Note: the PDK is modified. The flow below ran on IHP SG13G2 with a modified .lib file, in which the cells' delays, pin capacitances and power were randomly rescaled. The results are therefore not those of the original IHP SG13G2. The other PDK files (.lef, .gds, wire RC) are unchanged.

==> config.mk <==
export PLATFORM = ihp-sg13g2
export DESIGN_NAME = fetch_stage_flat
export DESIGN_NICKNAME = d
export VERILOG_FILES = /design/src/rtl/fetch_stage_pkg.sv /design/src/rtl/fetch_stage_if.sv /design/src/rtl/fetch_stage_if_id_reg.sv /design/src/rtl/fetch_stage.sv /design/src/flat_wrapper.sv
export SDC_FILE = /design/constraint.sdc
export NUM_CORES = 1
export LEC_CHECK = 0
export ABC_AREA = 1
export BUFFER_PORTS_ARGS = -buffer_cell sg13g2_buf_2
export CAP_MARGIN = 25
export CORE_AREA = 18 18 191 194
export CTS_BUF_LIST = sg13g2_buf_8
export DETAILED_ROUTE_END_ITERATION = 8
export DIE_AREA = 0 0 209 212
export LIB_FILES = /design/modified/sg13g2_stdcell_typ_1p20V_25C.lib
export SLEW_MARGIN = 5
export SYNTH_ARGS = -nofsm -noshare
export SYNTH_HDL_FRONTEND = slang
export SYNTH_HIERARCHICAL = 1
export SYNTH_SLANG_ARGS = --single-unit
==> constraint.sdc <==
create_clock -name clk -period 8.4 [get_ports clk]
set_clock_uncertainty 0.15 [all_clocks]
set_input_delay 0.42 -clock clk [delete_from_list [all_inputs] [get_ports clk]]
set_output_delay 0.42 -clock clk [all_outputs]
set_load 0.01 [all_outputs]
==> src/rtl/fetch_stage_pkg.sv <==
// Purpose : shared pipeline constants, instruction helpers and fetch FSM encoding.
// Latency : n/a (declarations only).
// Backpressure: n/a.
package fetch_stage_pkg;

   localparam int PC_W_DEF    = 32;
   localparam int IMEM_AW_DEF = 10;
   localparam int CNT_W_DEF   = 32;

   // All-zero word doubles as the pipeline bubble.
   localparam logic [31:0] NOP         = 32'h0000_0000;
   localparam logic [5:0]  HALT_OP_DEF = 6'b111111;

   typedef enum logic {
      RUN    = 1'b0,
      HALTED = 1'b1
   } fetch_state_t;

   function automatic logic [5:0] opcode_of(input logic [31:0] instr);
      return instr[31:26];
   endfunction

endpackage

==> src/rtl/fetch_stage_if.sv <==
// Purpose : bundle of fetch-stage control, instruction-memory and IF/ID signals.
// Latency : n/a (wiring only).
// Backpressure: i_stall/i_enable freeze the stage; no ready/valid return path.
// Ports   : master = fetch stage (drives o_*), slave = surrounding pipeline/debug (drives i_*).
interface fetch_stage_if
   import fetch_stage_pkg::*;
#(
   parameter int PC_W    = PC_W_DEF,
   parameter int IMEM_AW = IMEM_AW_DEF,
   parameter int CNT_W   = CNT_W_DEF
);
   logic               i_enable;
   logic               i_stall;
   logic               i_taken;
   logic [PC_W-1:0]    i_jump_address;
   logic [IMEM_AW-1:0] o_imem_addr;
   logic [31:0]        i_imem_data;
   logic [PC_W-1:0]    o_pc;
   logic [31:0]        o_instr;
   logic               o_valid;
   logic               o_flush;
   logic               o_halted;
   logic [PC_W-1:0]    o_pc_cur;
   logic [CNT_W-1:0]   o_cycles;

   modport master (
      input  i_enable, i_stall, i_taken, i_jump_address, i_imem_data,
      output o_imem_addr, o_pc, o_instr, o_valid, o_flush, o_halted, o_pc_cur, o_cycles
   );

   modport slave (
      output i_enable, i_stall, i_taken, i_jump_address, i_imem_data,
      input  o_imem_addr, o_pc, o_instr, o_valid, o_flush, o_halted, o_pc_cur, o_cycles
   );
endinterface

==> src/rtl/fetch_stage_if_id_reg.sv <==
// Purpose : IF/ID pipeline latch (pc, instr, valid) with hold, bubble and load controls.
// Latency : 1 cycle from pc_in/instr_in to outputs.
// Backpressure: hold freezes contents; priority hold > bubble > load, otherwise contents stay.
// Ports   : clk, rst (sync, active-high); hold/bubble/load controls; pc_in/instr_in data;
//           pc/instr/valid registered outputs.
module if_id_reg
   import fetch_stage_pkg::*;
#(
   parameter int PC_W = PC_W_DEF
) (
   input  logic            clk,
   input  logic            rst,
   input  logic            hold,
   input  logic            bubble,
   input  logic            load,
   input  logic [PC_W-1:0] pc_in,
   input  logic [31:0]     instr_in,
   output logic [PC_W-1:0] pc,
   output logic [31:0]     instr,
   output logic            valid
);

   always_ff @(posedge clk) begin
      if (rst) begin
         pc    <= '0;
         instr <= NOP;
         valid <= 1'b0;
      end else if (hold) begin
         pc    <= pc;
         instr <= instr;
         valid <= valid;
      end else if (bubble) begin
         pc    <= '0;
         instr <= NOP;
         valid <= 1'b0;
      end else if (load) begin
         pc    <= pc_in;
         instr <= instr_in;
         valid <= 1'b1;
      end
   end

endmodule

==> src/rtl/fetch_stage.sv <==
// Purpose : instruction fetch (PC, HALT FSM, debug cycle counter) feeding the IF/ID register.
// Latency : 1 cycle PC -> IF/ID; o_imem_addr is combinational from the PC.
// Backpressure: i_enable=0 freezes everything; i_stall holds PC and IF/ID (wins over i_taken).
// Ports   : clk, rst (sync, active-high); bus (fetch_stage_if.master) carrying enable/stall,
//           branch decision, instruction-memory address/data, IF/ID outputs and debug status.
module fetch_stage
   import fetch_stage_pkg::*;
#(
   parameter int          PC_W    = PC_W_DEF,
   parameter int          IMEM_AW = IMEM_AW_DEF,
   parameter logic [5:0]  HALT_OP = HALT_OP_DEF,
   parameter int          CNT_W   = CNT_W_DEF
) (
   input  logic          clk,
   input  logic          rst,
   fetch_stage_if.master bus
);

   logic [PC_W-1:0]  pc;
   logic [PC_W-1:0]  pc_plus1;
   fetch_state_t     state;
   logic             flush;
   logic [CNT_W-1:0] cycles;

   logic ifid_hold;
   logic ifid_bubble;
   logic ifid_load;
   logic fetch_is_halt;

   assign pc_plus1         = pc + PC_W'(1);
   assign bus.o_imem_addr  = pc[IMEM_AW-1:0];
   assign fetch_is_halt    = (opcode_of(bus.i_imem_data) == HALT_OP);

   // IF/ID control: a stall or a disabled cycle freezes the latch; once halted, or on a
   // taken branch, the word on the memory bus is discarded and a bubble goes downstream.
   assign ifid_hold   = !bus.i_enable || bus.i_stall;
   assign ifid_bubble = (state == HALTED) || bus.i_taken;
   assign ifid_load   = bus.i_enable && (state == RUN) && !bus.i_stall && !bus.i_taken;

   always_ff @(posedge clk) begin
      if (rst) begin
         pc     <= '0;
         state  <= RUN;
         flush  <= 1'b0;
         cycles <= '0;
      end else if (bus.i_enable) begin
         if (state == HALTED) begin
            flush <= 1'b0;
         end else begin
            // Every enabled RUN cycle counts, stalls and flushes included.
            cycles <= cycles + CNT_W'(1);
            if (bus.i_stall) begin
               flush <= 1'b0;
            end else if (bus.i_taken) begin
               pc    <= bus.i_jump_address;
               flush <= 1'b1;
            end else begin
               pc    <= pc_plus1;
               flush <= 1'b0;
               if (fetch_is_halt) begin
                  state <= HALTED;
               end
            end
         end
      end
   end

   if_id_reg #(.PC_W(PC_W)) u_if_id (
      .clk      (clk),
      .rst      (rst),
      .hold     (ifid_hold),
      .bubble   (ifid_bubble),
      .load     (ifid_load),
      .pc_in    (pc_plus1),
      .instr_in (bus.i_imem_data),
      .pc       (bus.o_pc),
      .instr    (bus.o_instr),
      .valid    (bus.o_valid)
   );

   assign bus.o_flush  = flush;
   assign bus.o_halted = (state == HALTED);
   assign bus.o_pc_cur = pc;
   assign bus.o_cycles = cycles;

endmodule

==> src/flat_wrapper.sv <==
// flat-port wrapper written by rule: the top's interface ports become plain ports
module fetch_stage_flat import fetch_stage_pkg::*;
#(
   parameter int          PC_W    = PC_W_DEF,
   parameter int          IMEM_AW = IMEM_AW_DEF,
   parameter logic [5:0]  HALT_OP = HALT_OP_DEF,
   parameter int          CNT_W   = CNT_W_DEF
)
  (clk, rst, bus_i_enable, bus_i_stall, bus_i_taken, bus_i_jump_address, bus_i_imem_data, bus_o_imem_addr, bus_o_pc, bus_o_instr, bus_o_valid, bus_o_flush, bus_o_halted, bus_o_pc_cur, bus_o_cycles);
  fetch_stage_if #(.PC_W(PC_W), .IMEM_AW(IMEM_AW), .CNT_W(CNT_W)) bus_i ();
  input  logic clk;
  input  logic rst;
  input wire logic [$bits(bus_i.i_enable)-1:0] bus_i_enable;
  input wire logic [$bits(bus_i.i_stall)-1:0] bus_i_stall;
  input wire logic [$bits(bus_i.i_taken)-1:0] bus_i_taken;
  input wire logic [$bits(bus_i.i_jump_address)-1:0] bus_i_jump_address;
  input wire logic [$bits(bus_i.i_imem_data)-1:0] bus_i_imem_data;
  output wire logic [$bits(bus_i.o_imem_addr)-1:0] bus_o_imem_addr;
  output wire logic [$bits(bus_i.o_pc)-1:0] bus_o_pc;
  output wire logic [$bits(bus_i.o_instr)-1:0] bus_o_instr;
  output wire logic [$bits(bus_i.o_valid)-1:0] bus_o_valid;
  output wire logic [$bits(bus_i.o_flush)-1:0] bus_o_flush;
  output wire logic [$bits(bus_i.o_halted)-1:0] bus_o_halted;
  output wire logic [$bits(bus_i.o_pc_cur)-1:0] bus_o_pc_cur;
  output wire logic [$bits(bus_i.o_cycles)-1:0] bus_o_cycles;
  assign bus_i.i_enable = bus_i_enable;
  assign bus_i.i_stall = bus_i_stall;
  assign bus_i.i_taken = bus_i_taken;
  assign bus_i.i_jump_address = bus_i_jump_address;
  assign bus_i.i_imem_data = bus_i_imem_data;
  assign bus_o_imem_addr = bus_i.o_imem_addr;
  assign bus_o_pc = bus_i.o_pc;
  assign bus_o_instr = bus_i.o_instr;
  assign bus_o_valid = bus_i.o_valid;
  assign bus_o_flush = bus_i.o_flush;
  assign bus_o_halted = bus_i.o_halted;
  assign bus_o_pc_cur = bus_i.o_pc_cur;
  assign bus_o_cycles = bus_i.o_cycles;
  fetch_stage #(.PC_W(PC_W), .IMEM_AW(IMEM_AW), .HALT_OP(HALT_OP), .CNT_W(CNT_W)) u_core (.clk(clk), .rst(rst), .bus(bus_i));
endmodule
==> ihp-sg13g2_excerpts/config.mk <==
# From ihp-sg13g2/config.mk (excerpt)
# A value set with ?= is a default, which the design's own settings replace.
export DONT_USE_CELLS += \
sg13g2_lgcp_1 \
sg13g2_sighold \
sg13g2_slgcp_1 \
sg13g2_dfrbp_2
export IO_PLACER_V ?= Metal2
export IO_PLACER_H ?= Metal3
export CORE_MARGIN ?= 17.5
export PLACE_DENSITY ?= 0.65
export MIN_ROUTING_LAYER    ?= Metal2
export MAX_ROUTING_LAYER    ?= Metal5
==> ihp-sg13g2_excerpts/tech.lef <==
# From ihp-sg13g2/lef/sg13g2_tech.lef (excerpt)
LAYER Metal2
  TYPE ROUTING ;
  DIRECTION VERTICAL ;
  PITCH 0.48 ;
  WIDTH 0.20 ;
END Metal2
LAYER Metal3
  TYPE ROUTING ;
  DIRECTION HORIZONTAL ;
  PITCH 0.42 ;
  WIDTH 0.20 ;
END Metal3
LAYER Metal4
  TYPE ROUTING ;
  DIRECTION VERTICAL ;
  PITCH 0.48 ;
  WIDTH 0.20 ;
END Metal4
LAYER Metal5
  TYPE ROUTING ;
  DIRECTION HORIZONTAL ;
  PITCH 0.42 ;
  WIDTH 0.20 ;
END Metal5
# From ihp-sg13g2/lef/sg13g2_stdcell.lef (excerpt)
SITE CoreSite
  CLASS CORE ;
  SIZE 0.48 BY 3.78 ;
END CoreSite
==> ihp-sg13g2_excerpts/setRC.tcl <==
# From ihp-sg13g2/setRC.tcl (excerpt)
# kohm/um and pF/um, for estimates until the routed wires are extracted.
set_layer_rc -layer Metal2 -resistance 2.53519E-03 -capacitance 1.69121E-04
set_layer_rc -layer Metal3 -resistance 1.54329E-03 -capacitance 1.82832E-04
set_layer_rc -layer Metal4 -resistance 6.31424E-04 -capacitance 1.66454E-04
set_layer_rc -layer Metal5 -resistance 6.84051E-04 -capacitance 8.57431E-05
set_wire_rc -signal -resistance 2.07259E-03 -capacitance 1.73072E-04
set_wire_rc -clock -resistance 2.48603E-03 -capacitance 1.44812E-04
==> ihp-sg13g2_excerpts/modified/cells.lib <==
/* modified .lib (not the original values) */
/* Excerpt of the modified library that the flow read. Cells: for some kinds of gate, the type with
   the most total area after synthesis (run 1). It also covers part of the worst setup path after
   synthesis (run 1). Delay tables are given for some arcs of that path, cut to the rows and columns
   near its slews and loads. The other tables are samples, cut to their first index points. Other
   cells, attributes and tables are omitted. */
/* /design/modified/sg13g2_stdcell_typ_1p20V_25C.lib (modified) */
library (sg13g2_stdcell_typ_1p20V_25C) {
  delay_model : table_lookup;
  capacitive_load_unit (1,pf);
  leakage_power_unit : "1pW";
  time_unit : "1ns";
  voltage_unit : "1V";
  nom_voltage : 1.2;
  power_lut_template (POWER_7x7ds1) {
    variable_1 : input_transition_time;
    variable_2 : total_output_net_capacitance;
  }
  lu_table_template (TIMING_DELAY_7x7ds1) {
    variable_1 : input_net_transition;
    variable_2 : total_output_net_capacitance;
  }
  power_lut_template (passive_POWER_7x1ds1) {
    variable_1 : input_transition_time;
  }
  cell (sg13g2_a21oi_1) {
    area : 9.072;
    cell_leakage_power : 148.82;
    pin (Y) {
      direction : "output";
      function : "!((A1*A2)+B1)";
      timing () {
        related_pin : "A1";
        timing_sense : negative_unate;
        timing_type : combinational;
        cell_rise (TIMING_DELAY_7x7ds1) {
          index_1 ("0.0186, 0.0966");
          index_2 ("0.001, 0.0234");
          values ( \
            "0.0539467, 0.205508", \
            "0.083545, 0.242836" \
          );
        }
      }
      internal_power () {
        related_pin : "B1";
        rise_power (POWER_7x7ds1) {
          index_1 ("0.0186, 0.0966");
          index_2 ("0.001, 0.0234");
          values ( \
            "0.00178587, 0.00214219", \
            "0.00173854, 0.00194401" \
          );
        }
      }
    }
    pin (A1) {
      direction : "input";
      capacitance : 0.00316462;
    }
    pin (A2) {
      direction : "input";
      capacitance : 0.00320196;
    }
    pin (B1) {
      direction : "input";
      capacitance : 0.0030222;
    }
  }
  cell (sg13g2_and2_1) {
    area : 9.072;
    cell_leakage_power : 169.26;
    pin (X) {
      direction : "output";
      function : "(A*B)";
      timing () {
        related_pin : "A";
        timing_sense : positive_unate;
        timing_type : combinational;
        cell_rise (TIMING_DELAY_7x7ds1) {
          index_1 ("0.0186, 0.0966, 0.174, 0.3294");
          index_2 ("0.001, 0.0234");
          values ( \
            "0.0941424, 0.191816", \
            "0.139852, 0.238908", \
            "0.169848, 0.270077", \
            "0.212242, 0.316613" \
          );
        }
      }
    }
    pin (A) {
      direction : "input";
      capacitance : 0.00236458;
    }
    pin (B) {
      direction : "input";
      capacitance : 0.00235859;
    }
  }
  cell (sg13g2_buf_8) {
    area : 23.5872;
    cell_leakage_power : 699.617;
    pin (X) {
      direction : "output";
      function : "A";
      timing () {
        related_pin : "A";
        timing_sense : positive_unate;
        timing_type : combinational;
        cell_rise (TIMING_DELAY_7x7ds1) {
          index_1 ("0.0186, 0.0966, 0.174");
          index_2 ("0.001, 0.1872");
          values ( \
            "0.0743076, 0.171186", \
            "0.124592, 0.223034", \
            "0.157307, 0.25836" \
          );
        }
      }
    }
    pin (A) {
      direction : "input";
      capacitance : 0.00745223;
    }
  }
  cell (sg13g2_dfrbpq_1) {
    area : 48.9888;
    cell_leakage_power : 530.937;
    pin (Q) {
      direction : "output";
      function : "IQ";
      timing () {
        related_pin : "CLK";
        timing_sense : non_unate;
        timing_type : rising_edge;
        cell_rise (TIMING_DELAY_7x7ds1) {
          index_1 ("0.0186, 0.0966");
          index_2 ("0.0234, 0.039");
          values ( \
            "0.409879, 0.490013", \
            "0.480449, 0.560798" \
          );
        }
      }
    }
    pin (CLK) {
      direction : "input";
      capacitance : 0.00293586;
      internal_power () {
        rise_power (passive_POWER_7x1ds1) {
          index_1 ("0.0186, 0.0966, 0.174");
          values ( \
            "0.0107154, 0.0103407, 0.0103663" \
          );
        }
      }
    }
    pin (D) {
      direction : "input";
      capacitance : 0.0015048;
    }
    pin (RESET_B) {
      direction : "input";
      capacitance : 0.00539186;
    }
    ff (IQ,IQN) {
      clear : "RESET_B'";
      clocked_on : "CLK";
      next_state : "D";
    }
  }
  cell (sg13g2_inv_1) {
    area : 5.4432;
    cell_leakage_power : 98.915;
    pin (Y) {
      direction : "output";
      function : "!(A)";
      timing () {
        related_pin : "A";
        timing_sense : negative_unate;
        timing_type : combinational;
        cell_rise (TIMING_DELAY_7x7ds1) {
          index_1 ("0.0186, 0.0966, 0.174");
          index_2 ("0.001, 0.0234");
          values ( \
            "0.0318753, 0.13159", \
            "0.0617418, 0.197437", \
            "0.0766619, 0.249597" \
          );
        }
      }
    }
    pin (A) {
      direction : "input";
      capacitance : 0.00309685;
    }
  }
  cell (sg13g2_nand2_1) {
    area : 7.2576;
    cell_leakage_power : 134.868;
    pin (Y) {
      direction : "output";
      function : "!(A*B)";
    }
    pin (A) {
      direction : "input";
      capacitance : 0.00271277;
    }
    pin (B) {
      direction : "input";
      capacitance : 0.00279943;
    }
  }
  cell (sg13g2_nand2b_1) {
    area : 9.072;
    pin (Y) {
      direction : "output";
      function : "!(!A_N*B)";
      timing () {
        related_pin : "B";
        timing_sense : negative_unate;
        timing_type : combinational;
        cell_rise (TIMING_DELAY_7x7ds1) {
          index_1 ("0.174, 0.3294");
          index_2 ("0.001, 0.0234");
          values ( \
            "0.100583, 0.256088", \
            "0.128678, 0.338653" \
          );
        }
      }
    }
    pin (A_N) {
      direction : "input";
      capacitance : 0.00210765;
    }
    pin (B) {
      direction : "input";
      capacitance : 0.00284385;
    }
  }
  cell (sg13g2_nand3_1) {
    area : 9.072;
    pin (Y) {
      direction : "output";
      function : "!(A*B*C)";
      timing () {
        related_pin : "A";
        timing_sense : negative_unate;
        timing_type : combinational;
        cell_fall (TIMING_DELAY_7x7ds1) {
          index_1 ("0.0966, 0.174, 0.3294");
          index_2 ("0.001, 0.0234");
          values ( \
            "0.105519, 0.329963", \
            "0.130162, 0.38354", \
            "0.164382, 0.473035" \
          );
        }
      }
    }
    pin (A) {
      direction : "input";
      capacitance : 0.00270698;
    }
    pin (B) {
      direction : "input";
      capacitance : 0.00282892;
    }
    pin (C) {
      direction : "input";
      capacitance : 0.00280042;
    }
  }
  cell (sg13g2_nand4_1) {
    area : 10.8864;
    pin (Y) {
      direction : "output";
      function : "!(A*B*C*D)";
      timing () {
        related_pin : "A";
        timing_sense : negative_unate;
        timing_type : combinational;
        cell_fall (TIMING_DELAY_7x7ds1) {
          index_1 ("0.0966, 0.174, 0.3294");
          index_2 ("0.001, 0.0234");
          values ( \
            "0.126591, 0.409642", \
            "0.154589, 0.460172", \
            "0.194659, 0.551492" \
          );
        }
      }
    }
    pin (A) {
      direction : "input";
      capacitance : 0.00269877;
    }
    pin (B) {
      direction : "input";
      capacitance : 0.00282972;
    }
    pin (C) {
      direction : "input";
      capacitance : 0.00284733;
    }
    pin (D) {
      direction : "input";
      capacitance : 0.00281938;
    }
  }
  cell (sg13g2_nor2_1) {
    area : 7.2576;
    cell_leakage_power : 144.287;
    pin (Y) {
      direction : "output";
      function : "!(A+B)";
      internal_power () {
        related_pin : "B";
        rise_power (POWER_7x7ds1) {
          index_1 ("0.0186, 0.0966, 0.174");
          index_2 ("0.001, 0.0234, 0.039");
          values ( \
            "0.00167468, 0.00198792, 0.0019898", \
            "0.00161214, 0.00179802, 0.00182465", \
            "0.00172767, 0.00178143, 0.00179571" \
          );
        }
      }
    }
    pin (A) {
      direction : "input";
      capacitance : 0.00340556;
    }
    pin (B) {
      direction : "input";
      capacitance : 0.00326935;
    }
  }
  cell (sg13g2_nor2b_2) {
    area : 12.7008;
    pin (Y) {
      direction : "output";
      function : "!(A+!B_N)";
      timing () {
        related_pin : "A";
        timing_sense : negative_unate;
        timing_type : combinational;
        cell_rise (TIMING_DELAY_7x7ds1) {
          index_1 ("0.0966, 0.174, 0.3294");
          index_2 ("0.001, 0.0468, 0.078");
          values ( \
            "0.0800363, 0.315499, 0.456389", \
            "0.096257, 0.367882, 0.510781", \
            "0.118796, 0.458116, 0.615939" \
          );
        }
      }
    }
    pin (A) {
      direction : "input";
      capacitance : 0.00635225;
    }
    pin (B_N) {
      direction : "input";
      capacitance : 0.00300213;
    }
  }
  cell (sg13g2_o21ai_1) {
    area : 9.072;
    cell_leakage_power : 116.509;
    pin (Y) {
      direction : "output";
      function : "!((A1+A2)*B1)";
      timing () {
        related_pin : "A1";
        timing_sense : negative_unate;
        timing_type : combinational;
        cell_fall (TIMING_DELAY_7x7ds1) {
          index_1 ("0.0186, 0.0966");
          index_2 ("0.001, 0.0234, 0.039");
          values ( \
            "0.0593187, 0.180972, 0.263803", \
            "0.0937116, 0.22599, 0.309421" \
          );
        }
      }
    }
    pin (A1) {
      direction : "input";
      capacitance : 0.00313554;
    }
    pin (A2) {
      direction : "input";
      capacitance : 0.00310676;
    }
    pin (B1) {
      direction : "input";
      capacitance : 0.00298496;
    }
  }
  cell (sg13g2_tiehi) {
    area : 7.2576;
    cell_leakage_power : 101.616;
    pin (L_HI) {
      direction : "output";
      function : "1";
    }
  }
  cell (sg13g2_xnor2_1) {
    area : 14.5152;
    cell_leakage_power : 196.715;
    pin (Y) {
      direction : "output";
      function : "!(A^B)";
      timing () {
        related_pin : "A";
        timing_sense : non_unate;
        timing_type : combinational;
        cell_rise (TIMING_DELAY_7x7ds1) {
          index_1 ("0.0186, 0.0966, 0.174");
          index_2 ("0.001, 0.0234");
          values ( \
            "0.0902975, 0.309449", \
            "0.136017, 0.362848", \
            "0.164418, 0.408969" \
          );
        }
      }
    }
    pin (A) {
      direction : "input";
      capacitance : 0.00545314;
    }
    pin (B) {
      direction : "input";
      capacitance : 0.00493566;
    }
  }
}
Results with the modified .lib:
**The excerpt's cells in the synthesized netlist (run 1)**

Instances and area:

| cell | number | area (um^2) |
|---|---|---|
| dfrbpq_1 | 131 | 6417.5 |
| a21oi_1 | 111 | 1007.0 |
| nor2_1 | 97 | 704.0 |
| o21ai_1 | 72 | 653.2 |
| nand2_1 | 51 | 370.1 |
| buf_8 | 10 | 235.9 |
| inv_1 | 42 | 228.6 |
| xnor2_1 | 12 | 174.2 |
| nand4_1 | 11 | 119.8 |
| nor2b_2 | 9 | 114.3 |
| nand3_1 | 12 | 108.9 |
| and2_1 | 4 | 36.3 |
| nand2b_1 | 2 | 18.1 |
| tiehi | 2 | 14.5 |
| types not in the excerpt (17) | 140 | 1584.6 |
| total | 706 | 11787.0 |

**Cell delays on the worst setup path before layout (run 1)**

No wires, ideal clock.

- Path kind: register to register
- Launch clock arrival: 0.0000 ns

Arcs:

| cell | pins | edge in and out | slew at the input (ns) | load capacitance (pF) | cell delay (ns) | output arrival (ns) |
|---|---|---|---|---|---|---|
| dfrbpq_1 | CLK -> Q | rise -> rise | 0.0000 | 0.0260 | 0.4062 | 0.4062 |
| nand2_2 | B -> Y | rise -> fall | 0.2097 | 0.0139 | 0.1728 | 0.5790 |
| nor3_2 | C -> Y | fall -> rise | 0.1266 | 0.0170 | 0.2370 | 0.8160 |
| nand4_1 | A -> Y | rise -> fall | 0.2390 | 0.0139 | 0.3596 | 1.1756 |
| nor3_2 | C -> Y | fall -> rise | 0.3221 | 0.0139 | 0.2774 | 1.4530 |
| nand4_1 | A -> Y | rise -> fall | 0.2532 | 0.0164 | 0.4031 | 1.8561 |
| nor3_2 | C -> Y | fall -> rise | 0.3631 | 0.0139 | 0.2877 | 2.1438 |
| nand4_1 | A -> Y | rise -> fall | 0.2619 | 0.0136 | 0.3654 | 2.5092 |
| nor2b_2 | A -> Y | fall -> rise | 0.3235 | 0.0105 | 0.1881 | 2.6972 |
| nand4_1 | A -> Y | rise -> fall | 0.1648 | 0.0111 | 0.2877 | 2.9850 |
| nor2b_2 | A -> Y | fall -> rise | 0.2627 | 0.0137 | 0.1949 | 3.1799 |
| nand4_1 | A -> Y | rise -> fall | 0.1709 | 0.0111 | 0.2908 | 3.4706 |
| nor2b_2 | A -> Y | fall -> rise | 0.2677 | 0.0219 | 0.2524 | 3.7230 |
| nand3_1 | A -> Y | rise -> fall | 0.2226 | 0.0078 | 0.2227 | 3.9457 |
| nand2b_1 | B -> Y | fall -> rise | 0.1811 | 0.0051 | 0.1308 | 4.0766 |
| and2_1 | A -> X | rise -> rise | 0.0995 | 0.0032 | 0.1508 | 4.2274 |
| o21ai_1 | A1 -> Y | rise -> fall | 0.0424 | 0.0032 | 0.0820 | 4.3094 |
| nor2_1 | B -> Y | fall -> rise | 0.0543 | 0.0015 | 0.0764 | 4.3858 |

- Data arrival time: 4.3858 ns
- Required time: 8.0116 ns
- Slack: 3.6258 ns

Results with the modified .lib:
==> results.ini, run 1 <==
[timing]
setup-tns-final_ns=0
relSlewSlack_pct=75.4
hold_ws_ns=0.124
timing.final.crit_share_pct=68.9
setup_ws_ns=2.62
rsz0062_at_grt=no
worst_slew_pin_slew_ns=0.617
maxSlewViolCount=0
fin_crit_ns=5.78
setup_viol=0
fmax_mhz=173
hold_violations=0
fanout_violations=1

[placement]
gp_congestion=0.557
pre_cts_ws_ns=2.75
dpl.hpwl_mm=22.1
postPlaceCellArea_um2=14300
port_buffers=209
dp.cells=1053

[setup_path]
r2r_start=u_core/bus.o_pc_cur[1]$_SDFFE_PP0P_
crit_arrival_ns=5.80
endpoint_kind=flop
r2r_end=u_core/u_if_id/pc[31]$_SDFFE_PP0P_
crit_top_cell=nand4_1
timing_worst_setup_path_type=flop to flop
crit_path_top_delay_cell=nand4_1
timing.critical_path.from_type=flop
worstPathCellList=nand2_2, nor3_2, nand4_1, nor3_2, nand4_1, nor3_2, nand4_1, nor2b_2, nand4_1, nor2b_2, nand4_1, nor2b_2, nand3_1, nand2b_1, and2_1, o21ai_1, nor2_1
reg2reg_setup_slack_ns=2.62
worstPathMaxFanout=7
cp_top_family=simple AND/OR/NAND/NOR gates
slowest_delay_ns=0.48
crit_cells=17
crit_buf_inv=0
endpoint=u_core/u_if_id/pc[31]$_SDFFE_PP0P_
startpoint=u_core/bus.o_pc_cur[1]$_SDFFE_PP0P_
reg2reg_depth=17
critical_path_required_ns=8.41

[clock_tree]
path_clk_slew_ns=0.03
cts_buffer_depth=3
cts-root-buf=buf_8
cts_tree=done
clk_latency_ns=0.41
clkSinkCount=131
cts_max_level=5
hold_buffers=0
postCtsSetupBuffers=0
cts_buffers=49
ctsResizeCount=0

[grt]
grt_pass1_wl_mm=42.5
grt_pass1_vias=6158
grt_usage_pct=8.37
grt_overflow=0
antenna_found_initial=0
grt_max_degree=17

[min_path]
hold_start=rst
holdCritPathClass=input pin to flop

[floorplan]
initial_core_util_pct=39.3
fp.dieW_um=209
fp.dieArea_um2=44300
io_pins=210
taps=0
coreArea_um2=30000
die_y_um=212
fp-row-count=46

[logic_synthesis]
synthesis.instances=706
synth_seq_cells=131
ys.flop_type=dfrbpq_1
synthDistinctLibCells=31
ys_seq_area_share_pct=54.4
syn_area_per_cell_um2=16.7
mappedNetlistArea_um2=11800
yosysWarnings=5

[cells_and_area]
syn_to_final_growth_pct=31.1
antennaDiodeCount=0
stdcell_area_um2=15400
final_common_cell=buf_2
drive_above_1_share_pct=25.3
stdcell_count=1105
fin_nets=1173
fin_util_pct=51.6
final_cell_mix=209 x buf_2, 131 x dfrbpq_1, 131 x tiehi

[drt]
antenna_left=0
drt_iter0_drc=298
routed-wl-metal4_um=346
vias=5924
wl_metal2_mm=14.8
drt-total-wl_mm=27.8
firstDrtPassIters=4
routedWlPerCell_um=25.1
wl_metal3_mm=12.6
drc_errors=0
vias_per_cell=5.36

[status]
violations=fanout limit
outcome=complete, but fails checks

[power_and_ir_drop]
p_per_area_nw_per_um2=91.6
ir_drop_v=0.00115
power_leakage_nw=1590
finalPower_mw=1.42

[job]
maxCapViolCount=0

## area by class of cell
cell class / count / area, um2
clock buffer: 49 / 1160
fill: 1798 / 14500
tie: 131 / 951
multi-input combinational: 474 / 4300
sequential: 131 / 6420
inverter: 45 / 254
clock inverter: 3 / 16.3
timing repair buffer: 272 / 2350
## worst reg2reg max path: cells and delay by family, from the launching register on
kind | cells | stage delay [ns]
and+or+nand+nor | 16 | 4.87
AOI/OAI and AO/OA | 1 | 0.09
DFF | 1 | 0.44
## kinds of logic after synthesis
| kind of cell | Yosys count | share of synthesized area [%] |
|---|---|---|
| compound gates | 216 | 17.2 |
| xor+xnor | 20 | 2.46 |
| buf+inv | 99 | 8.94 |
| flops | 131 | 54.4 |
| other cells | 2 | 0.123 |
| simple gates | 238 | 16.8 |
## worst min-delay path by stage
stage | end | cells past startpoint | slack [ns]
after floorplan | u_core/u_if_id/valid$_SDFFE_PP0P_ | 2 | 0.37
after global placement | u_core/u_if_id/instr[14]$_SDFFE_PP0P_ | 2 | 0.35
after detailed placement | u_core/u_if_id/instr[25]$_SDFFE_PP0P_ | 2 | 0.35
after CTS | u_core/bus.o_halted$_SDFFE_PP0P_ | 2 | 0.11
after global routing | u_core/bus.o_halted$_SDFFE_PP0P_ | 2 | 0.1
final | u_core/bus.o_halted$_SDFFE_PP0P_ | 2 | 0.12
## cells in the mapped netlist, types with 3 or more instances
master | instances | area share [%]
nor3_2 | 3 | 0.42
buf_16 | 5 | 1.9
nand2_1 | 51 | 3.1
a21oi_1 | 111 | 8.5
nor2_1 | 97 | 6.0
nand3_1 | 12 | 0.92
buf_4 | 6 | 0.74
nor3_1 | 28 | 2.2
dfrbpq_1 | 131 | 54
nand4_1 | 11 | 1.0
nor2b_2 | 9 | 0.97
inv_1 | 42 | 1.9
a22oi_1 | 31 | 2.9
buf_1 | 27 | 1.7
nor2b_1 | 13 | 1.0
xnor2_1 | 12 | 1.5
and2_1 | 4 | 0.31
o21ai_1 | 72 | 5.5
xor2_1 | 8 | 0.99
buf_8 | 10 | 2.0
nand2_2 | 5 | 0.46
buf_2 | 6 | 0.46
## metal layers
| metal | global-route usage (%) | share of wire, % | up-vias |
|---|---|---|---|
| Metal1 | - | - | 3174 |
| Metal2 | 20.9 | 53 | 2669 |
| Metal3 | 13.4 | 45 | 81 |
| Metal4 | 0 | 1.2 | 0 |
| Metal5 | 0 | 0 | - |
## where the power goes
group	total [mW]	internal (mW)	switching, mW
Clock	0.475	0.273	0.201
Sequential	0.855	0.845	0.00988
Combinational	0.0854	0.0253	0.0599
Total	1.42	1.14	0.271
## flip-flops by register name, summed over array words and instances (netlist names)
signal and count:
u_core/u_if_id/valid 1, u_core/bus.o_pc_cur 32, u_core/bus.o_halted 1, u_core/u_if_id/pc 32, u_core/bus.o_cycles 32, u_core/bus.o_flush 1
u_core/u_if_id/instr 32
No activity file was read; power rests on OpenSTA's default activity.
==> run 2: changes to the inputs <==
--- a/config.mk
+++ b/config.mk
@@ -5,13 +5,13 @@
 export SDC_FILE = /design/constraint.sdc
 export NUM_CORES = 1
 export LEC_CHECK = 0
-export ABC_AREA = 1
+export ABC_AREA = 0
 export BUFFER_PORTS_ARGS = -buffer_cell sg13g2_buf_2
 export CAP_MARGIN = 25
-export CORE_AREA = 18 18 191 194
+export CORE_AREA = 18 18 206 209
 export CTS_BUF_LIST = sg13g2_buf_8
 export DETAILED_ROUTE_END_ITERATION = 8
-export DIE_AREA = 0 0 209 212
+export DIE_AREA = 0 0 224 227
 export LIB_FILES = /design/modified/sg13g2_stdcell_typ_1p20V_25C.lib
 export SLEW_MARGIN = 5
 export SYNTH_ARGS = -nofsm -noshare
==> constraint.sdc (replaced) <==
create_clock -name clk -period 5.4 [get_ports clk]
set_clock_uncertainty 0.15 [all_clocks]
set_input_delay 0.27 -clock clk [delete_from_list [all_inputs] [get_ports clk]]
set_output_delay 0.27 -clock clk [all_outputs]
set_load 0.01 [all_outputs]
Results with the modified .lib:
==> results.ini, run 2 <==
[clock_tree]
cts_tree=done
clk_latency_ns=0.41  ; about the same
cts-root-buf=buf_8
clkSinkCount=131  ; unchanged
postCtsSetupBuffers=0  ; unchanged
cts_buffer_depth=3  ; unchanged
path_clk_slew_ns=0.03  ; about the same
cts_buffers=49  ; unchanged
cts_max_level=5  ; unchanged

[status]
outcome=complete, but fails checks
violations=fanout limit

[timing]
fanout_violations=1  ; unchanged
setup-tns-final_ns=0  ; unchanged
rsz0062_at_grt=no
setup_viol=0  ; unchanged
timing.final.crit_share_pct=69.2  ; +0.31 points
maxSlewViolCount=0  ; unchanged
fin_crit_ns=3.73  ; -2.05 ns
worst_slew_pin_slew_ns=0.721  ; +0.104 ns
fmax_mhz=268  ; +55%
hold_violations=0  ; unchanged
relSlewSlack_pct=71.2  ; -4.2 points

[power_and_ir_drop]
pwr-share-seq_pct=59.5  ; -0.9 points
ir_drop_v=0.00230  ; +99%
clkPwrFrac_pct=34.2  ; +0.6 points
p_int_mw=1.76  ; +54%
combPwrFrac_pct=6.2  ; +0.2 points
p_per_area_nw_per_um2=121  ; +32%
power_leakage_nw=1910  ; +20%
p_switching_mw=0.421  ; +56%
p_sw_share_pct=19.3  ; +0.17 points

[logic_synthesis]
mappedNetlistArea_um2=13900  ; +18%
synth_area_leaders=dfrbpq_1 46%, a21oi_1 7.1%, o21ai_1 6.4%, nand3b_1 6.2%, xnor2_1 4.8%
synthDistinctLibCells=33  ; +6.5%
ys_seq_area_share_pct=46.2  ; -8.3 points
syn_area_per_cell_um2=16.0  ; -4.1%
synth_top_area_share_pct=46.2  ; -8.3 points
yosys.cell_count.top_type=dfrbpq_1
yosysTopAreaCell=dfrbpq_1
synthesis.instances=868  ; +23%
synth_seq_cells=131  ; unchanged
ys.flop_type=dfrbpq_1
synthTopCellsByCount=131 x dfrbpq_1, 108 x a21oi_1, 98 x o21ai_1
yosysWarnings=5  ; unchanged

[cells_and_area]
fin_nets=1352  ; +15%
final_common_cell=buf_2
stdcell_count=1284  ; +16%
syn_to_final_growth_pct=30.3
antennaDiodeCount=0  ; unchanged
final_cell_mix=210 x buf_2, 131 x dfrbpq_1, 131 x tiehi
drive_above_1_share_pct=20.6  ; -4.7 points

[drt]
antenna_left=0  ; unchanged
routedWlPerCell_um=26.8  ; +6.8%
drt_iter0_drc=381  ; +28%
vias_per_cell=5.68  ; +6.0%
drt-total-wl_mm=34.5  ; +24%
wl_metal3_mm=16.0  ; +27%
wl_metal2_mm=17.9  ; +21%
routed-wl-metal4_um=552  ; +60%
firstDrtPassIters=5  ; +1
drc_errors=0  ; unchanged
vias=7299  ; +23%

[min_path]
holdCritPathClass=input pin to flop

[grt]
grt_pass1_vias=7425  ; +21%
grt_usage_pct=8.86  ; +0.49 points
grt_max_degree=17  ; unchanged
antenna_found_initial=0  ; unchanged
grt_pass1_wl_mm=52.3  ; +23%
grt_overflow=0  ; unchanged

[floorplan]
taps=0  ; unchanged
initial_core_util_pct=39.2  ; -0.17 points
die_y_um=227  ; +7.1%
coreArea_um2=35500  ; +18%
fp-row-count=50  ; +8.7%
fp.dieArea_um2=50800  ; +15%
io_pins=210  ; unchanged
fp.dieW_um=224  ; +7.2%

[setup_path]
critical_path_required_ns=5.40  ; -3.01 ns
timing_worst_setup_path_type=flop to flop
timing.critical_path.from_type=flop
crit_arrival_ns=3.74  ; -2.06 ns
worstPathMaxFanout=8  ; +1
endpoint_kind=flop

[job]
maxCapViolCount=0  ; unchanged

[placement]
dp.cells=1205  ; +14%
gp_congestion=0.567  ; +1.8%
dpl.hpwl_mm=27.2  ; +23%
port_buffers=209  ; unchanged

-- run 2: power groups by stage --
stage	Sequential, mW	Combinational [mW]	Clock (mW)
2_1_floorplan	1.31	0.0794	0
3_3_place_gp	1.31	0.126	0
3_5_place_dp	1.31	0.126	0
4_1_cts	1.30	0.134	0.759
5_1_grt	1.30	0.151	0.808
6_report	1.30	0.136	0.748
-- run 2: worst paths after layout --
check | start | end | slack (ns) | cells after the start
max reg2reg | u_core/bus.o_pc_cur[5]$_SDFFE_PP0P_ | u_core/u_if_id/pc[19]$_SDFFE_PP0P_ | 1.67 | 7
min reg2reg | u_core/u_if_id/pc[24]$_SDFFE_PP0P_ | u_core/u_if_id/pc[24]$_SDFFE_PP0P_ | 0.38 | 2
min | bus_i_imem_data[22] | u_core/u_if_id/instr[22]$_SDFFE_PP0P_ | 0.03 | 3
max | u_core/bus.o_pc_cur[5]$_SDFFE_PP0P_ | u_core/u_if_id/pc[19]$_SDFFE_PP0P_ | 1.67 | 7
-- run 2: cell families (layout without fill, tap and decap cells) --
group                  Yosys count  in the layout  synth area share (%)
multiplexers                     7              7                 0.914
flip-flops                     131            131                  46.2
XOR/XNOR                        57             57                  5.95
buffers and inverters          126            413                  7.95
other                            2            131                 0.104
AO/OA/AOI/OAI                  239            239                  16.3
AND/OR/NAND/NOR                306            306                  22.6
-- run 2: final cells by class --
type,count,area [um2]
multi-input cells,609,6360
clock buffers,49,1160
flip-flops and latches,131,6420
tie cells,131,951
clock inverters,3,16.3
inverters,19,103
repair buffers,342,3110
fillers,2100,17400
-- run 2: worst max-delay path: stages (launching register included) --
cell	delay, ns
dfrbpq_1	0.45
nand3_1	0.57
nor4_2	0.80
nand3_1	0.70
nor2_1	0.25
xnor2_1	0.23
nand3b_1	0.20
a21oi_1	0.13
-- run 2: what timing repair did --
item | 4_1_cts | 5_1_grt
hold endpoints to repair | 26 | 0
hold buffers | 27 | 0
gates resized for setup | 0 | 0
-- run 2: per-layer routing --
metal / part of all wire (%) / vias up / track usage, %
Metal4: 1.6 / 2 / 0
Metal5: 0.0029 / - / 0
Metal2: 52 / 3298 / 21.6
Metal3: 47 / 144 / 14.6
Metal1: - / 3855 / -
-- run 2: stage by stage --
step | setup WS, ns | utilization (%) | power (mW) | cell area [um2] | hold slack [ns]
floorplan | 2.84 | - | 1.39 | 14800 | 0.307
global placement | 1.84 | 46.5 | 1.44 | 16500 | 0.353
detailed placement | 1.70 | 46.5 | 1.44 | 16500 | 0.361
CTS | 1.68 | 51.1 | 2.19 | 18100 | 0.00226
global route | 1.34 | 51.1 | 2.26 | 18100 | 0.00431
finish | 1.67 | 51.1 | 2.18 | 18100 | 0.0256
==> run 3: changes to the inputs <==
==> constraint.sdc (replaced) <==
create_clock -name clk -period 3.3 [get_ports clk]
set_clock_uncertainty 0.15 [all_clocks]
set_input_delay 0.165 -clock clk [delete_from_list [all_inputs] [get_ports clk]]
set_output_delay 0.165 -clock clk [all_outputs]
set_load 0.01 [all_outputs]
Results with the modified .lib:
==> results.ini, run 3 (synthesis gave the netlist of run 2 again) <==
[status]
outcome=complete, but fails checks
violations=fanout limit

[cells_and_area]
final_cell_mix=222 x buf_2, 131 x dfrbpq_1, 131 x tiehi
regArea_um2=6420  ; unchanged
syn_to_final_growth_pct=33.5
multi_input_area_um2=6360  ; unchanged
antennaDiodeCount=0  ; unchanged
drive_above_1_share_pct=21.0  ; +0.31 points
fin_util_pct=52.3  ; +1.2 points
fin_nets=1390  ; +2.8%
stdcell_area_um2=18600  ; +2.4%
fillers=2021  ; -3.8%
stdcell_count=1322  ; +3.0%
final_common_cell=buf_2

[clock_tree]
clk_latency_ns=0.41  ; about the same
cts_buffer_depth=3  ; unchanged
path_clk_slew_ns=0.03  ; about the same
cts-root-buf=buf_8
cts_tree=done
clkSinkCount=131  ; unchanged
cts_max_level=5  ; unchanged
ctsResizeCount=0  ; unchanged
cts_buffers=49  ; unchanged

[grt]
antenna_found_initial=0  ; unchanged
grt_usage_pct=9.15  ; +0.29 points
grt_pass1_wl_mm=54.0  ; +3.2%
grt_pass1_vias=7739  ; +4.2%
grt_max_degree=17  ; unchanged
grt_overflow=0  ; unchanged

[timing]
hold_violations=0  ; unchanged
setup_ws_ns=0.386  ; -1.28 ns
fmax_mhz=343  ; +28%
maxSlewViolCount=0  ; unchanged
worst_slew_pin_slew_ns=0.685  ; -0.0359 ns
timing.final.crit_share_pct=88.3  ; +19 points
fin_crit_ns=2.91  ; -0.821 ns
hold_ws_ns=0.0346  ; +0.00910 ns
setup_viol=0  ; unchanged
fanout_violations=1  ; unchanged
setup-tns-final_ns=0  ; unchanged
rsz0062_at_grt=no
relSlewSlack_pct=72.7  ; +1.4 points

[job]
maxCapViolCount=0  ; unchanged

[floorplan]
fp-row-count=50  ; unchanged
io_pins=210  ; unchanged
initial_core_util_pct=39.2  ; unchanged
fp.dieW_um=224  ; unchanged
taps=0  ; unchanged
fp.dieArea_um2=50800  ; unchanged
coreArea_um2=35500  ; unchanged
die_y_um=227  ; unchanged

[drt]
firstDrtPassIters=5  ; unchanged
drt_iter0_drc=373  ; -2.1%
vias=7517  ; +3.0%
routedWlPerCell_um=26.9  ; about the same
antenna_left=0  ; unchanged
wl_metal3_mm=16.3  ; +1.7%
vias_per_cell=5.69  ; about the same
drt-total-wl_mm=35.5  ; +3.0%
routed-wl-metal4_um=695  ; +26%
wl_metal2_mm=18.5  ; +3.5%
drc_errors=0  ; unchanged

[setup_path]
r2r_end=u_core/u_if_id/pc[27]$_SDFFE_PP0P_
reg2reg_depth=6  ; -1
startpoint=u_core/bus.o_pc_cur[10]$_SDFFE_PP0P_
r2r_start=u_core/bus.o_pc_cur[10]$_SDFFE_PP0P_
timing_worst_setup_path_type=flop to flop
reg2reg_setup_slack_ns=0.39  ; -1.28 ns
timing.critical_path.from_type=flop
endpoint_kind=flop
endpoint=u_core/u_if_id/pc[27]$_SDFFE_PP0P_
crit_arrival_ns=2.93  ; -0.81 ns
critical_path_required_ns=3.31  ; -2.09 ns
worstPathMaxFanout=7  ; -1

[placement]
postPlaceCellArea_um2=16600  ; +0.80%
port_buffers=209  ; unchanged
gp_congestion=0.578  ; +2.0%
dp.cells=1221  ; +1.3%
dpl.hpwl_mm=27.6  ; +1.3%
pre_cts_ws_ns=0.182  ; -1.52 ns

[min_path]
holdCritPathClass=input pin to flop

[power_and_ir_drop]
p_per_area_nw_per_um2=193  ; +60%
finalPower_mw=3.59  ; +64%
power_leakage_nw=1880  ; -1.3%
ir_drop_v=0.00404  ; +76%

==> run 3: cell count changes in the layout (fill, tap and decap cells not counted), sizes merged <==
cell,delta
buf,+22
dlygate4sd3,+16
==> run 3: critical path: stages, from the launching register on <==
cell and delay [ns]:
dfrbpq_1 0.46, nand4_1 0.42, nor2_1 0.58, nand4_1 0.46
xnor2_1 0.27, nand3b_1 0.20, a21oi_1 0.12
==> run 3: area by class of cell <==
cell class	instances	area share, %
clock buffer	49	6.23
clock inverter	3	0.0880
inverter	19	0.557
multi-input combinational	609	34.3
sequential	131	34.6
tie	131	5.12
timing repair buffer	380	19.1
==> run 3: repair_timing <==
action | in CTS | in global routing
hold buffers | 43 | 0
endpoints found under the hold margin | 43 | 0
endpoints found under the setup margin | 0 | 10
setup buffers | 0 | 6
==> run 3: worst min path at each step <==
stage	start	end	slack [ns]	cells after the start
floorplan	bus_i_imem_data[0]	u_core/u_if_id/instr[0]$_SDFFE_PP0P_	0.20	2
global placement	bus_i_imem_data[16]	u_core/u_if_id/instr[16]$_SDFFE_PP0P_	0.30	3
detailed placement	bus_i_imem_data[16]	u_core/u_if_id/instr[16]$_SDFFE_PP0P_	0.31	3
CTS	bus_i_jump_address[28]	u_core/bus.o_pc_cur[28]$_SDFFE_PP0P_	0.007	4
global route	bus_i_jump_address[18]	u_core/bus.o_pc_cur[18]$_SDFFE_PP0P_	0.009	4
finish	bus_i_jump_address[25]	u_core/bus.o_pc_cur[25]$_SDFFE_PP0P_	0.03	4
==> run 3: power breakdown <==
group	internal, mW	switching [mW]	total, mW
registers	2.11	0.0171	2.13
logic	0.0853	0.151	0.236
clock network	0.695	0.530	1.23
total	2.89	0.698	3.59
==> run 3: routing by layer <==
layer	track usage, %	vias to the layer above	part of all wire (%)
Metal1	-	3931	-
Metal2	22.2	3455	52
Metal3	15.0	129	46
Metal4	0.191	2	2.0
Metal5	0	-	0.014
